===== src/rtl/ecc_scrubber_if.sv =====
// Memory-port bundle between the ECC scrubber and the shared data memory.
// Also carries the CPU arbitration and write-snoop signals.
interface ecc_scrubber_if #(
    parameter int ADDR_W = 8
);
    logic              cpu_busy;
    logic              cpu_we;
    logic [ADDR_W-1:0] cpu_waddr;
    logic              mem_rd_en;
    logic              mem_we;
    logic [ADDR_W-1:0] mem_addr;
    logic [38:0]       mem_wdata;
    logic [38:0]       mem_rdata;

    modport master (
        input  cpu_busy, cpu_we, cpu_waddr, mem_rdata,
        output mem_rd_en, mem_we, mem_addr, mem_wdata
    );

    modport slave (
        output cpu_busy, cpu_we, cpu_waddr, mem_rdata,
        input  mem_rd_en, mem_we, mem_addr, mem_wdata
    );
endinterface


===== src/rtl/ecc_scrubber.sv =====
// Background SECDED scrubber: reads every word, writes back single-bit fixes, logs double-bit errors.
// Define SCRUB_CONTINUOUS_EN to restart a new pass automatically after each one completes.
module ecc_scrubber #(
    parameter int ADDR_W = 8,
    parameter int DEPTH  = 256,
    parameter int CNT_W  = 16
) (
    input  logic              clk,
    input  logic              rst,
    input  logic              start,
    ecc_scrubber_if.master    bus,
    output logic              busy,
    output logic              done,
    output logic [CNT_W-1:0]  corr_cnt,
    output logic [CNT_W-1:0]  uncorr_cnt,
    output logic              uncorr_flag,
    output logic [ADDR_W-1:0] uncorr_addr
);

    typedef enum logic [2:0] {
        S_IDLE,
        S_READ,
        S_WAIT,
        S_CHECK,
        S_WRITE,
        S_NEXT,
        S_DONE
    } state_t;

    state_t            state;
    logic [ADDR_W-1:0] addr;
    logic [38:0]       rdata_q;
    logic [38:0]       wdata_q;
    logic              cancel_q;

    function automatic logic [5:0] syndrome(input logic [38:0] cw);
        logic [5:0] s;
        s = '0;
        for (int i = 1; i < 39; i++) begin
            if (cw[i]) s ^= 6'(i);
        end
        return s;
    endfunction

    logic [5:0]  syn;
    logic        par;
    logic        is_uncorr;
    logic [38:0] corrected;
    logic        snoop_hit;
    logic        last_addr;

    // Syndrome 0 with bad parity selects bit 0, so one shift covers every correctable case.
    assign syn       = syndrome(rdata_q);
    assign par       = ^rdata_q;
    assign is_uncorr = (par && syn > 6'd38) || (!par && syn != 6'd0);
    assign corrected = rdata_q ^ (39'd1 << syn);
    assign snoop_hit = bus.cpu_we && (bus.cpu_waddr == addr);
    assign last_addr = (addr == ADDR_W'(DEPTH - 1));

    // NOTE: the strobes are decoded from the state register and gated by cpu_busy in the
    // same cycle; a registered strobe could not yield to the CPU without a cycle of lag.
    assign bus.mem_rd_en = (state == S_READ) && !bus.cpu_busy;
    assign bus.mem_we    = (state == S_WRITE) && !bus.cpu_busy && !cancel_q && !snoop_hit;
    assign bus.mem_addr  = addr;
    assign bus.mem_wdata = wdata_q;

    // NOTE: the data registers are reset along with the control state so that every
    // output, including mem_wdata, reads 0 during and right after reset.
    always_ff @(posedge clk or posedge rst) begin
        if (rst) begin
            state       <= S_IDLE;
            addr        <= '0;
            rdata_q     <= '0;
            wdata_q     <= '0;
            cancel_q    <= 1'b0;
            busy        <= 1'b0;
            done        <= 1'b0;
            corr_cnt    <= '0;
            uncorr_cnt  <= '0;
            uncorr_flag <= 1'b0;
            uncorr_addr <= '0;
        end else begin
            done <= 1'b0;

            if (snoop_hit && ((state == S_READ && !bus.cpu_busy) || state == S_WAIT ||
                              state == S_CHECK || state == S_WRITE)) begin
                cancel_q <= 1'b1;
            end

            case (state)
                S_IDLE: begin
                    if (start) begin
                        state    <= S_READ;
                        busy     <= 1'b1;
                        addr     <= '0;
                        cancel_q <= 1'b0;
                    end
                end
                S_READ: begin
                    if (!bus.cpu_busy) state <= S_WAIT;
                end
                S_WAIT: begin
                    rdata_q <= bus.mem_rdata;
                    state   <= S_CHECK;
                end
                S_CHECK: begin
                    wdata_q <= corrected;
                    if (is_uncorr) begin
                        uncorr_cnt  <= (&uncorr_cnt) ? uncorr_cnt : uncorr_cnt + 1'b1;
                        uncorr_flag <= 1'b1;
                        uncorr_addr <= addr;
                        state       <= S_NEXT;
                    end else if (par) begin
                        state <= S_WRITE;
                    end else begin
                        state <= S_NEXT;
                    end
                end
                S_WRITE: begin
                    if (!bus.cpu_busy) begin
                        if (!cancel_q && !snoop_hit) begin
                            corr_cnt <= (&corr_cnt) ? corr_cnt : corr_cnt + 1'b1;
                        end
                        state <= S_NEXT;
                    end
                end
                S_NEXT: begin
                    cancel_q <= 1'b0;
                    if (last_addr) begin
                        done <= 1'b1;
`ifdef SCRUB_CONTINUOUS_EN
                        // The DONE cycle is folded into the wrap so passes repeat back to back.
                        state <= S_READ;
                        addr  <= '0;
`else
                        state <= S_DONE;
`endif
                    end else begin
                        addr  <= addr + 1'b1;
                        state <= S_READ;
                    end
                end
                S_DONE: begin
                    busy  <= 1'b0;
                    state <= S_IDLE;
                end
                default: state <= S_IDLE;
            endcase
        end
    end

endmodule


===== src/flat_wrapper.sv =====
// flat-port wrapper written by rule: the top's interface ports become plain ports
module ecc_scrubber_flat 
#(
    parameter int ADDR_W = 8,
    parameter int DEPTH  = 256,
    parameter int CNT_W  = 16
)
  (clk, rst, start, busy, done, corr_cnt, uncorr_cnt, uncorr_flag, uncorr_addr, bus_cpu_busy, bus_cpu_we, bus_cpu_waddr, bus_mem_rdata, bus_mem_rd_en, bus_mem_we, bus_mem_addr, bus_mem_wdata);
  ecc_scrubber_if #(.ADDR_W(ADDR_W)) bus_i ();
  input  logic clk;
  input  logic rst;
  input  logic start;
  output logic busy;
  output logic done;
  output logic [CNT_W-1:0] corr_cnt;
  output logic [CNT_W-1:0] uncorr_cnt;
  output logic uncorr_flag;
  output logic [ADDR_W-1:0] uncorr_addr;
  input wire logic [$bits(bus_i.cpu_busy)-1:0] bus_cpu_busy;
  input wire logic [$bits(bus_i.cpu_we)-1:0] bus_cpu_we;
  input wire logic [$bits(bus_i.cpu_waddr)-1:0] bus_cpu_waddr;
  input wire logic [$bits(bus_i.mem_rdata)-1:0] bus_mem_rdata;
  output wire logic [$bits(bus_i.mem_rd_en)-1:0] bus_mem_rd_en;
  output wire logic [$bits(bus_i.mem_we)-1:0] bus_mem_we;
  output wire logic [$bits(bus_i.mem_addr)-1:0] bus_mem_addr;
  output wire logic [$bits(bus_i.mem_wdata)-1:0] bus_mem_wdata;
  assign bus_i.cpu_busy = bus_cpu_busy;
  assign bus_i.cpu_we = bus_cpu_we;
  assign bus_i.cpu_waddr = bus_cpu_waddr;
  assign bus_i.mem_rdata = bus_mem_rdata;
  assign bus_mem_rd_en = bus_i.mem_rd_en;
  assign bus_mem_we = bus_i.mem_we;
  assign bus_mem_addr = bus_i.mem_addr;
  assign bus_mem_wdata = bus_i.mem_wdata;
  ecc_scrubber #(.ADDR_W(ADDR_W), .DEPTH(DEPTH), .CNT_W(CNT_W)) u_core (.clk(clk), .rst(rst), .start(start), .bus(bus_i), .busy(busy), .done(done), .corr_cnt(corr_cnt), .uncorr_cnt(uncorr_cnt), .uncorr_flag(uncorr_flag), .uncorr_addr(uncorr_addr));
endmodule

===== config.mk =====
export PLATFORM = ihp-sg13g2
export DESIGN_NAME = ecc_scrubber_flat
export DESIGN_NICKNAME = d
export VERILOG_FILES = /design/src/rtl/ecc_scrubber_if.sv /design/src/rtl/ecc_scrubber.sv /design/src/flat_wrapper.sv
export SDC_FILE = /design/constraint.sdc
export NUM_CORES = 1
export LEC_CHECK = 0
export BUFFER_PORTS_ARGS = -buffer_cell sg13g2_buf_2
export CORE_ASPECT_RATIO = 0.75
export CORE_MARGIN = 20
export CORE_UTILIZATION = 35
export CTS_CLUSTER_DIAMETER = 30
export DETAILED_ROUTE_END_ITERATION = 10
export GPL_ROUTABILITY_DRIVEN = 0
export PLACE_DENSITY = 0.68
export SYNTH_ARGS = -nofsm -noshare
export SYNTH_HDL_FRONTEND = slang
export SYNTH_SLANG_ARGS = --single-unit

===== constraint.sdc =====
create_clock -name clk -period 3.05 [get_ports clk]
set_input_delay 0.4575 -clock clk [delete_from_list [all_inputs] [get_ports clk]]
set_output_delay 0.4575 -clock clk [all_outputs]
set_load 0.01 [all_outputs]

Yosys cells after proc, flatten, opt, wreduce, memory -nomap -nowiden
Index checks and enable logic that the tools add are counted.
{ "classes": {"addsub": 3, "magnitude_cmp": 1, "eq_ne": 12, "n_shift": 1, "mux": 55, "n_bitwise": 41, "reduce_logical": 30} }
{ "ops": {"columns": ["op", "count"], "rows": [
  ["$mux W5", 16],
  ["$mux W6", 7],
  ["$not A3 Y3", 13],
  ["$reduce_xor A39 Y1", 1],
  ["$shl A1 B6 Y39 const A", 1],
  ["$xor A39 B39 Y39", 1],
  ["$add A16 B1 Y16 const B", 2],
  ["$mux W4", 8],
  ["$reduce_and A16 Y1", 2],
  ["$mux W3", 9],
  ["$not A2 Y2", 13],
  ["$not A4 Y4", 5],
  ["$pmux W3 S6", 1],
  ["$mux W8", 2],
  ["$pmux W8 S2", 1],
  ["$eq A3 B3 Y1 const B", 3],
  ["$logic_and A1 B1 Y1", 9],
  ["$reduce_and A3 Y1", 3],
  ["$add A8 B1 Y8 const B", 1],
  ["$eq A8 B8 Y1", 1],
  ["$eq A8 B8 Y1 const B", 1],
  ["$ne A2 B2 Y1 const B", 4],
  ["$mux W1", 7],
  ["$eq A3 B2 Y1 const B", 2],
  ["14 further kinds", 30]
]} }
{ "totals": {"register_bits": 133, "input_bits": 52, "out_inout_bits": 92} }

Longest topological paths before layout
Gate-level depths: netlist (run 1).
{ "logic_depth": {"ltp_word": 75, "ltp_mapped": 13} }

Least setup slack after synthesis (run 1)
Ideal clock, no wire load.
{ "synth_path": {"kind": "register -> register", "from": "register u_core.rdata_q[14]", "to": "register u_core.uncorr_cnt[14]", "setup_ns": 0.122, "arrival_time_ns": 1.778, "setup_slack_ns": 1.150, "stages_incl_launch_ff": 12, "path_buffers": 1, "cell_sequence": "dfrbpq_1 -> xnor2_1 -> xnor2_1 -> xor2_1 -> xnor2_1 -> xor2_1 -> nor3_2 -> or3_1 -> and4_1 -> buf_8 -> and3_1 -> mux2_1"} }
{ "synth_between": {"elab_chain_cells": 41, "word_cells_on_any_way": 53, "cone_classes": "order compare: 1; mux: 25; bitwise: 20; reduce/logical: 7"} }
{ "synth_lines": {"columns": ["item", "line_no", "text"], "rows": [
  ["from (decl)", "ecc_scrubber.sv:32", "logic [38:0] rdata_q;"],
  ["from (signal assigned)", "ecc_scrubber.sv:103", "rdata_q <= bus.mem_rdata;"],
  ["$mux W4", "ecc_scrubber.sv:40", "if (cw[i]) s ^= 6'(i);"],
  ["$not A4 Y4 (no source line)", null, null],
  ["$mux W4", "ecc_scrubber.sv:40", null],
  ["$mux W5 (2 in a row)", "ecc_scrubber.sv:40", null],
  ["$not A2 Y2 (no source line) / $mux W5 (equally long branches)", null, null],
  ["$mux W5", "ecc_scrubber.sv:40", null],
  ["$not A3 Y3 (no source line) / $not A2 Y2 (equally long branches)", null, null],
  ["$mux W5", "ecc_scrubber.sv:40", null],
  ["[... 24 more ...]", null, null],
  ["$mux W6 / $not A3 Y3 (equally long branches)", null, null],
  ["$mux W6", "ecc_scrubber.sv:40", null],
  ["$not A3 Y3 (no source line)", null, null],
  ["$mux W6", "ecc_scrubber.sv:40", null],
  ["$gt A6 B6 Y1 / $reduce_bool A6 Y1 (equally long branches)", "ecc_scrubber.sv:55", "assign is_uncorr = (par && syn > 6'd38) || (!par && syn != 6'd0);"],
  ["$logic_and A1 B1 Y1", "ecc_scrubber.sv:55", null],
  ["$logic_or A1 B1 Y1 *", "ecc_scrubber.sv:55", null],
  ["$reduce_and A3 Y1 (no source line) *", null, null],
  ["to (signal assigned)", "ecc_scrubber.sv:109", "uncorr_cnt <= (&uncorr_cnt) ? uncorr_cnt : uncorr_cnt + 1'b1;"],
  ["to (decl)", "ecc_scrubber.sv:15", "output logic [CNT_W-1:0] uncorr_cnt,"]
]} }
Every way passes the cells marked *; elsewhere a longest branch is shown, timed or not.
A chain may end at the register's enable or synchronous reset.

Worst setup path in the final report (run 1)
{ "layout_path": {"from": "register u_core.rdata_q[14]", "to": "register u_core.uncorr_cnt[8]"} }
Same word-level chain as after synthesis.

==> results.md, run 1 <==
- Mapped Nets: 685
- Starting DRT DRC Count: 165
- Hold_buf cts: 0
- Slowest cell on the critical path: nor3_2
- Antenna Nets Post-Route: 0
- Main flop type after synthesis: dfrbpq_1
- Post-synthesis mux area share: 7.26%
- HP Start: bus_mem_rdata[6]
- Most frequent cells in the layout: buf_2, dfrbpq_1, xnor2_1, nand2_1, xor2_1
- FILL cells: 2042
- Crit-path cells: xnor2_1 > xnor2_1 > xor2_1 > xnor2_1 > xor2_1 > nor3_2 > or3_1 > and4_1 > buf_1 > buf_1 > nand4_1 > xnor2_1
- Worst relative slew slack: 79.5%
- Simple-Gate Fraction of Synth Area: 14.0%
- Vias in the first global route: 5410
- Gate Count Post-Synth: 633
- Unique masters post-synth: 32
- Status: finished, violations left
- Area of the multi-input gates: 5410 sq um
- Sequential-to-total area share from yosys stat: 53.1%
- Initial Util: 35.8%
- Drt first pass iters: 4
- Placeable Area: 34300 sq um
- Vias/cell: 5.76
- Critical Path RT: 3.30 ns
- Post-CTS Setup Inserts: 0
- Netlist Area Pre-Place: 12300 sq um
- CP delay by family, top: XOR/XNOR gates
- Hold Crit Class: input port to flop
- CTS H-tree depth: 5
- Largest family of logic cells by synthesized area: XOR/XNOR gates
- Violated checks: max-fanout violations
- Post-DP HPWL: 20500 microns
- First-pass GRT wire length: 38500 microns
- Syn avg cell area: 19.4 sq um
- Die width: 256 microns
- Period utilization: 82.7%
- Actual slew at the worst max-slew pin: 0.515 ns
- Fmax: 396 MHz
- Height of the die: 202 microns
- Tap Cells: 0
- Final Slew Violations: 0
- Total wire length after detailed routing: 25700 microns
- Antenna Cells: 0
- Arr. time, crit path: 2.77 ns
- Clock Pin Slew Worst Setup and Hold Paths: 0.03 ns
- Final setup fails: 0
- Slowest stage delay, CP: 0.25 ns
- Kind of critical path: flop to flop
- Startpoint Class: flop
- TritonCTS Buffers: 49
- Core Rows: 42
- WP buf/inv: 2
- Register Area: 6520 sq um
- Antenna violations before repair: 0
- Total number of yosys warnings: 1
- Global route total overflow: 0
- Synth-to-layout area growth: 23.3%
- Commonest non-fill, non-tap cell in the layout: buf_2
- Final clock skew: 0.0131 ns
- CTS tree: built
- Clock latency on the worst-skew pair: 0.37 ns
- TNS Setup: 0 ns
- RSZ-0062 raised after global routing: no
- FF-to-FF Start: u_core.rdata_q[14]
- Minimum clock period after layout: 2.52 ns
- Hold Vio Cnt, Final: 0
- Final nets: 896
- Clk sinks: 133
- Max-fanout violation count: 1
- Ports: 144
- Min Hold Slack: 0.275 ns
- IO buf count: 143
- Crit path launch: u_core.rdata_q[14]
- CP most frequent cell: xnor2_1
- Max-cap violation count: 0
- Worst-path fanout max: 8
- Total GRT Usage: 6.62%
- Largest net degree at the start of global routing: 17
- CTS resizes: 0
- Compound-Gate Fraction of Synth Area: 4.35%
- Routed len/inst: 30.3 microns
- Vias: 4881
- Clk buf depth: 3
- Root buf cell: buf_8
- XOR/XNOR Fraction of Synth Area: 18.5%
- CP Capture Type: flop
- Total die area: 51800 sq um
- Share of cells above drive strength 1: 23.8%
- # DRC: 0
- Flops & latches, synth: 133
routing by layer:
metal / wire length, microns / global-route usage [%]
Metal2: 12500 / 14.4
Metal3: 13000 / 12.3
Metal4: 219 / 0
Metal5: 0 / 0
kinds of logic (layout without fill, tap and decap cells):
logic type                after synthesis  count (layout)
and+or+nand+nor                       201             201
xor gates and xnor gates              156             156
DFF                                   133             133
AOI/OAI and AO/OA                      58              58
muxes                                  49              49
buffers and inverters                  36             250
synthesized netlist by cell type (2+ instances only):
master,number,area share [%]
or2_1,2,0.15
nand2_1,83,4.9
nand3_1,22,1.6
xnor2_1,98,12
and3_1,6,0.62
nor4_1,4,0.35
nor3_2,4,0.53
and2_1,10,0.74
and4_1,2,0.24
nand2b_1,4,0.30
nand3b_1,2,0.21
dfrbpq_1,133,53
buf_1,20,1.2
mux2_1,48,7.1
buf_2,2,0.15
o21ai_1,46,3.4
buf_4,3,0.35
a21oi_1,10,0.74
nand4_1,9,0.80
inv_1,8,0.35
nor2b_1,7,0.52
nor2_1,31,1.8
a21o_1,2,0.21
xor2_1,58,6.9
nor3_1,11,0.81
buf_8,2,0.38
final cells by class:
class / instances / share of cell area (%)
clock buffers: 49 / 9.94
clock inverters: 5 / 0.180
inverters: 8 / 0.288
multi-input cells: 464 / 35.8
flip-flops and latches: 133 / 43.1
repair buffers: 188 / 10.8
worst reg2reg max path: stages, from the launching register on:
cell and delay [ns]:
dfrbpq_1 0.24, xnor2_1 0.13, xnor2_1 0.18, xor2_1 0.20, xnor2_1 0.16, xor2_1 0.21, nor3_2 0.25, or3_1 0.15
and4_1 0.21, buf_1 0.17, buf_1 0.20, nand4_1 0.17, xnor2_1 0.12
registers in the layout (all words and copies together) (netlist names):
name / count
u_core.bus.mem_wdata: 39
u_core.rdata_q: 39
u_core.corr_cnt: 16
u_core.uncorr_cnt: 16
u_core.bus.mem_addr: 8
u_core.uncorr_addr: 8
u_core.state: 3
u_core.busy: 1
u_core.cancel_q: 1
u_core.done: 1
u_core.uncorr_flag: 1
metrics by stage:
| stage | util (%) | instance area (sq um) | setup slack, ns | std cells |
|---|---|---|---|---|
| 2_1_floorplan | - | 12300 | 0.112 | 633 |
| 3_3_place_gp | 39.6 | 13600 | 0.590 | 793 |
| 3_5_place_dp | 39.6 | 13600 | 0.530 | 793 |
| 4_1_cts | 44.1 | 15100 | 0.510 | 847 |
| 5_1_grt | 44.1 | 15100 | 0.279 | 847 |
| 6_report | 44.1 | 15100 | 0.528 | 847 |
worst paths after layout:
check	cells after the start	slack (ns)	endpoint
max	12	0.53	u_core.uncorr_cnt[8]
min	2	0.28	u_core.rdata_q[6]
max reg2reg	12	0.53	u_core.uncorr_cnt[8]
min reg2reg	2	0.28	u_core.bus.mem_wdata[2]
max in group asynchronous	5	1.90	u_core.bus.mem_wdata[16]
min in group asynchronous	2	0.46	u_core.uncorr_cnt[5]
Power of run 1 is left out: the tool's default activity adds up to more than one toggle a clock period on the data nets, which glitch-free logic cannot reach.
==> run 2, diff against run 1 <==
--- a/config.mk
+++ b/config.mk
@@ -12,7 +12,7 @@
 export CTS_CLUSTER_DIAMETER = 30
 export DETAILED_ROUTE_END_ITERATION = 10
 export GPL_ROUTABILITY_DRIVEN = 0
-export PLACE_DENSITY = 0.68
+export PLACE_DENSITY = 0.66
 export SYNTH_ARGS = -nofsm -noshare
 export SYNTH_HDL_FRONTEND = slang
 export SYNTH_SLANG_ARGS = --single-unit
==> constraint.sdc (replaced) <==
create_clock -name clk -period 2.4 [get_ports clk]
set_input_delay 0.36 -clock clk [delete_from_list [all_inputs] [get_ports clk]]
set_output_delay 0.36 -clock clk [all_outputs]
set_load 0.01 [all_outputs]
==> run 2 against run 1 <==
Effect of this change: the flow still finishes with violations (max-fanout violations); maximum frequency increased by 14%; clock skew down 0.0034 ns; global-route usage is 0.13 points lower; hold slack got worse by 0.098 ns; final area increased by 0.78%; die area is the same; register-to-register slack got worse by 0.35 ns; sequential share of layout area decreased by 0.33 points; utilization rose by 0.34 points; critical path type unchanged; highest routed layer is now Metal5.
==> results.md, run 2 (synthesis results as in run 1) <==
- Status: finished, violations left (unchanged)
- Violated checks: max-fanout violations (unchanged)
- Global route total overflow: 0 (unchanged)
- Die width: 256 microns (unchanged)
- Most frequent cells in the layout: buf_2, dfrbpq_1, xnor2_1, nand2_1, xor2_1 (unchanged)
- TritonCTS Buffers: 49 (unchanged)
- TNS Setup: 0 ns (unchanged)
- Clock Pin Slew Worst Setup and Hold Paths: 0.03 ns (about the same)
- Antenna violations before repair: 0 (unchanged)
- Height of the die: 202 microns (unchanged)
- Final clock skew: 0.00974 ns (was 0.0131 ns)
- CTS tree: built (unchanged)
- Post-layout util: 44.5% (was 44.1%)
- Root buf cell: buf_8 (unchanged)
- Final nets: 911 (was 896)
- FILL cells: 2044 (was 2042)
- Worst-path fanout max: 8 (unchanged)
- First-pass GRT wire length: 37800 microns (was 38500 microns)
- Hold Crit Class: input port to flop (unchanged)
- Min Hold Slack: 0.177 ns (was 0.275 ns)
- # DRC: 0 (unchanged)
- Total GRT Usage: 6.49% (was 6.62%)
- Tap Cells: 0 (unchanged)
- Antenna Cells: 0 (unchanged)
- Max-fanout violation count: 1 (unchanged)
- Largest net degree at the start of global routing: 17 (unchanged)
- Final Slew Violations: 0 (unchanged)
- Kind of critical path: flop to flop (unchanged)
- Period utilization: 92.5% (was 82.7%)
- Actual slew at the worst max-slew pin: 0.515 ns (about the same)
- IO buf count: 143 (unchanged)
- Antenna Nets Post-Route: 0 (unchanged)
- Startpoint Class: flop (unchanged)
- Starting DRT DRC Count: 155 (was 165)
- Post-DP HPWL: 20200 microns (was 20500 microns)
- Worst relative slew slack: 79.4% (was 79.5%)
- Vias: 4835 (was 4881)
- Core Rows: 42 (unchanged)
- Minimum clock period after layout: 2.22 ns (was 2.52 ns)
- Clock latency on the worst-skew pair: 0.37 ns (about the same)
- Hold Vio Cnt, Final: 0 (unchanged)
- Clk sinks: 133 (unchanged)
- Share of cells above drive strength 1: 23.9% (was 23.8%)
- Routed len/inst: 29.4 microns (was 30.3 microns)
- Critical Path RT: 2.65 ns (was 3.30 ns)
- CTS H-tree depth: 5 (unchanged)
- Vias/cell: 5.61 (was 5.76)
- Placeable Area: 34300 sq um (unchanged)
- Initial Util: 35.8% (unchanged)
- CP Capture Type: flop (unchanged)
- Drt first pass iters: 4 (unchanged)
- Total die area: 51800 sq um (unchanged)
- Max-cap violation count: 0 (unchanged)
- Total wire length after detailed routing: 25300 microns (was 25700 microns)
- Fmax: 450 MHz (was 396 MHz)
- Final setup fails: 0 (unchanged)
- Clk buf depth: 3 (unchanged)
- Commonest non-fill, non-tap cell in the layout: buf_2 (unchanged)
- Ports: 144 (unchanged)
- Vias in the first global route: 5418 (was 5410)
- Synth-to-layout area growth: 24.3% (was 23.3%)
- Arr. time, crit path: 2.47 ns (was 2.77 ns)
==> run 2: cell count changes in the layout (fill, tap and decap cells not counted), sizes merged <==
| cell | previous run | this run |
|---|---|---|
| buf | 237 | 252 |
==> run 2: final timing paths <==
path	startpoint	end	slack, ns	depth (start not counted)
hold reg to reg	u_core.bus.mem_wdata[38]	u_core.bus.mem_wdata[38]	0.28	2
setup reg to reg	u_core.rdata_q[11]	u_core.uncorr_addr[5]	0.18	10
max in group asynchronous	rst	u_core.busy	1.41	5
hold / removal	bus_mem_rdata[1]	u_core.rdata_q[1]	0.18	2
min in group asynchronous	rst	u_core.rdata_q[1]	0.42	3
setup / recovery	u_core.rdata_q[11]	u_core.uncorr_addr[5]	0.18	10
==> run 2: final cells by class <==
cell class	count	area, sq um	share of cell area [%]
clock inverter	5	27.2	0.179
inverter	8	45.4	0.298
timing repair buffer	203	1740	11.4
clock buffer	49	1500	9.87
sequential	133	6520	42.7
multi-input combinational	464	5410	35.5
==> run 2: what timing repair did <==
action,in CTS,in global routing
gates resized for setup,0,2
hold buffers,0,0
setup buffers,0,2
endpoints found under the setup margin,0,11
==> run 2: through the flow <==
step	cell area, sq um	setup slack [ns]	cells
2_1_floorplan	12300	0.500	633
3_3_place_gp	13700	0.161	806
3_5_place_dp	13700	0.124	806
4_1_cts	15200	0.116	860
5_1_grt	15200	-0.00538	862
6_report	15200	0.179	862
==> run 2: critical path, cell delays in order (launching register included) <==
cell and delay [ns]:
dfrbpq_1 0.23, xor2_1 0.18, xnor2_1 0.13, xnor2_1 0.19, xor2_1 0.25, xnor2_1 0.16, nor3_2 0.28, nand2_1 0.15
and4_1 0.19, buf_1 0.18, mux2_1 0.16
==> run 2: per-layer routing <==
| layer | wire [microns] | global-route usage (%) |
|---|---|---|
| Metal2 | 12200 | 13.7 |
| Metal5 | 2 | 0 |
| Metal4 | 85 | 0 |
| Metal3 | 13100 | 12.3 |
Power of run 2 is left out for the same reason.
==> run 3, diff against run 2 <==
==> constraint.sdc (replaced) <==
create_clock -name clk -period 2.4 [get_ports clk]
set_input_delay 0.24 -clock clk [delete_from_list [all_inputs] [get_ports clk]]
set_output_delay 0.24 -clock clk [all_outputs]
set_load 0.01 [all_outputs]
==> run 3 against run 2 <==
Effect of this change: the flow still finishes with violations (max-fanout violations); die area is the same; clock skew shrank 0.00093 ns; hold slack lost 0.12 ns; first-iteration DRC count shrank 25%; maximum frequency grew 0.53%; wire length grew 0.18%; setup slack gained 0.012 ns; flip-flop and latch count is the same; utilization shrank 0.063 points; count of clock-buffer cells in the layout is the same; global-route usage grew 0.070 points; final area shrank 0.14%; highest routed layer is now Metal4.
==> results.md, run 3 (synthesis results as in run 1) <==
- Clock Pin Slew Worst Setup and Hold Paths: 0.03 ns (about the same)
- Vias/cell: 5.65 (was 5.61)
- Violated checks: max-fanout violations (unchanged)
- TNS Setup: 0 ns (unchanged)
- Most frequent cells in the layout: buf_2, dfrbpq_1, xnor2_1, nand2_1, xor2_1 (unchanged)
- Worst Reg-to-Reg Cells: 11 (was 10)
- # DRC: 0 (unchanged)
- Max-cap violation count: 0 (unchanged)
- Hold Crit Class: input port to flop (unchanged)
- Fmax: 453 MHz (was 450 MHz)
- Hold Crit Depth: 2 (unchanged)
- CTS H-tree depth: 5 (unchanged)
- Metal3 Wirelength: 13100 microns (about the same)
- Final clock skew: 0.00881 ns (was 0.00974 ns)
- DR WL Metal4: 195 microns (was 85 microns)
- Drt first pass iters: 4 (unchanged)
- Post-DP HPWL: 20300 microns (was 20200 microns)
- Arr. time, crit path: 2.46 ns (was 2.47 ns)
- RR Endpoint: u_core.uncorr_cnt[5] (was u_core.uncorr_addr[5])
- Height of the die: 202 microns (unchanged)
- Synth-to-layout area growth: 24.1% (was 24.3%)
- Share of cells above drive strength 1: 23.6% (was 23.9%)
- Minimum clock period after layout: 2.21 ns (was 2.22 ns)
- Vias in the first global route: 5454 (was 5418)
- Period utilization: 92.0% (was 92.5%)
- Die width: 256 microns (unchanged)
- Ports: 144 (unchanged)
- Total GRT Usage: 6.56% (was 6.49%)
- Reg2Reg Setup Slack: 0.19 ns (was 0.18 ns)
- CP Capture Type: flop (unchanged)
- Critical Path RT: 2.65 ns (about the same)
- Placeable Area: 34300 sq um (unchanged)
- Largest net degree at the start of global routing: 17 (unchanged)
- Starting DRT DRC Count: 116 (was 155)
- RSZ-0062 raised after global routing: no
- Vias: 4862 (was 4835)
- Antenna Cells: 0 (unchanged)
- Clk sinks: 133 (unchanged)
- Hold Vio Cnt, Final: 0 (unchanged)
- FILL cells: 2011 (was 2044)
- Tap Cells: 0 (unchanged)
- TritonCTS Buffers: 49 (unchanged)
- Worst relative slew slack: 80.8% (was 79.4%)
- Status: finished, violations left (unchanged)
- Startpoint Class: flop (unchanged)
- Antenna Nets Post-Route: 0 (unchanged)
- Metal2 Routed Length: 12100 microns (was 12200 microns)
- Routed len/inst: 29.5 microns (was 29.4 microns)
- Worst-path fanout max: 8 (unchanged)
- Actual slew at the worst max-slew pin: 0.481 ns (was 0.515 ns)
- Kind of critical path: flop to flop (unchanged)
- Max-fanout violation count: 1 (unchanged)
- Clock latency on the worst-skew pair: 0.37 ns (about the same)
- Total wire length after detailed routing: 25400 microns (was 25300 microns)
- Initial Util: 35.8% (unchanged)
- Commonest non-fill, non-tap cell in the layout: buf_2 (unchanged)
- First-pass GRT wire length: 38400 microns (was 37800 microns)
- Worst Hold End: u_core.rdata_q[3] (was u_core.rdata_q[1])
- Root buf cell: buf_8 (unchanged)
- FF-to-FF Start: u_core.rdata_q[30] (was u_core.rdata_q[11])
- Final Slew Violations: 0 (unchanged)
- Total die area: 51800 sq um (unchanged)
- Clk buf depth: 3 (unchanged)
- Antenna violations before repair: 0 (unchanged)
- Final setup fails: 0 (unchanged)
- Core Rows: 42 (unchanged)
- Global route total overflow: 0 (unchanged)
- IO buf count: 143 (unchanged)
- CTS tree: built (unchanged)
- Final nets: 909 (was 911)
- HP Start: bus_mem_rdata[3] (was bus_mem_rdata[1])
[run 3: layout make-up]
class,instances,area [sq um],share of cell area (%)
clock inverter,5,27.2,0.179
clock buffer,49,1500,9.88
timing repair buffer,201,1720,11.3
inverter,8,45.4,0.298
sequential,133,6520,42.8
multi-input combinational,464,5410,35.5
[run 3: timing repair]
action | 4_1_cts | 5_1_grt
hold buffers | 0 | 0
setup endpoints to repair | 0 | 4
resized for setup | 0 | 1
setup buffers | 0 | 1
[run 3: per-layer routing]
layer,share of wire (%),vias up,track usage (%)
Metal3,51,33,12.3
Metal4,0.77,0,0
Metal1,-,2662,-
Metal2,48,2167,14.0
Metal5,0,-,0
[run 3: how the worst max path moves through the flow]
stage	startpoint	endpoint	slack (ns)	cells past startpoint
finish	u_core.rdata_q[30]	u_core.uncorr_cnt[5]	0.19	11
global route	u_core.rdata_q[30]	u_core.uncorr_cnt[2]	0.02	11
CTS	u_core.rdata_q[27]	u_core.uncorr_cnt[5]	0.11	11
detailed placement	u_core.rdata_q[27]	u_core.uncorr_cnt[8]	0.11	11
global placement	u_core.rdata_q[27]	u_core.uncorr_cnt[8]	0.14	11
floorplan	u_core.rdata_q[14]	u_core.uncorr_cnt[14]	0.50	11
[run 3: metrics by stage]
stage               util, %  hold slack (ns)  setup slack (ns)  std cells  area (sq um)
detailed placement     39.9            0.276             0.113        805         13700
CTS                    44.4           0.0339             0.111        859         15200
floorplan                 -            0.265             0.500        633         12300
global route           44.4           0.0161            0.0227        860         15200
global placement       39.9            0.273             0.144        805         13700
finish                 44.4           0.0573             0.191        860         15200
[run 3: worst max-delay path, stage by stage (launching register included)]
cell and delay (ns):
dfrbpq_1 0.25, xor2_1 0.21, xnor2_1 0.18, xnor2_1 0.13, xnor2_1 0.11, xnor2_1 0.23, xnor2_1 0.16, or2_2 0.11
and4_1 0.27, buf_2 0.17, nand4_1 0.15, xnor2_1 0.11
Power of run 3 is left out for the same reason.
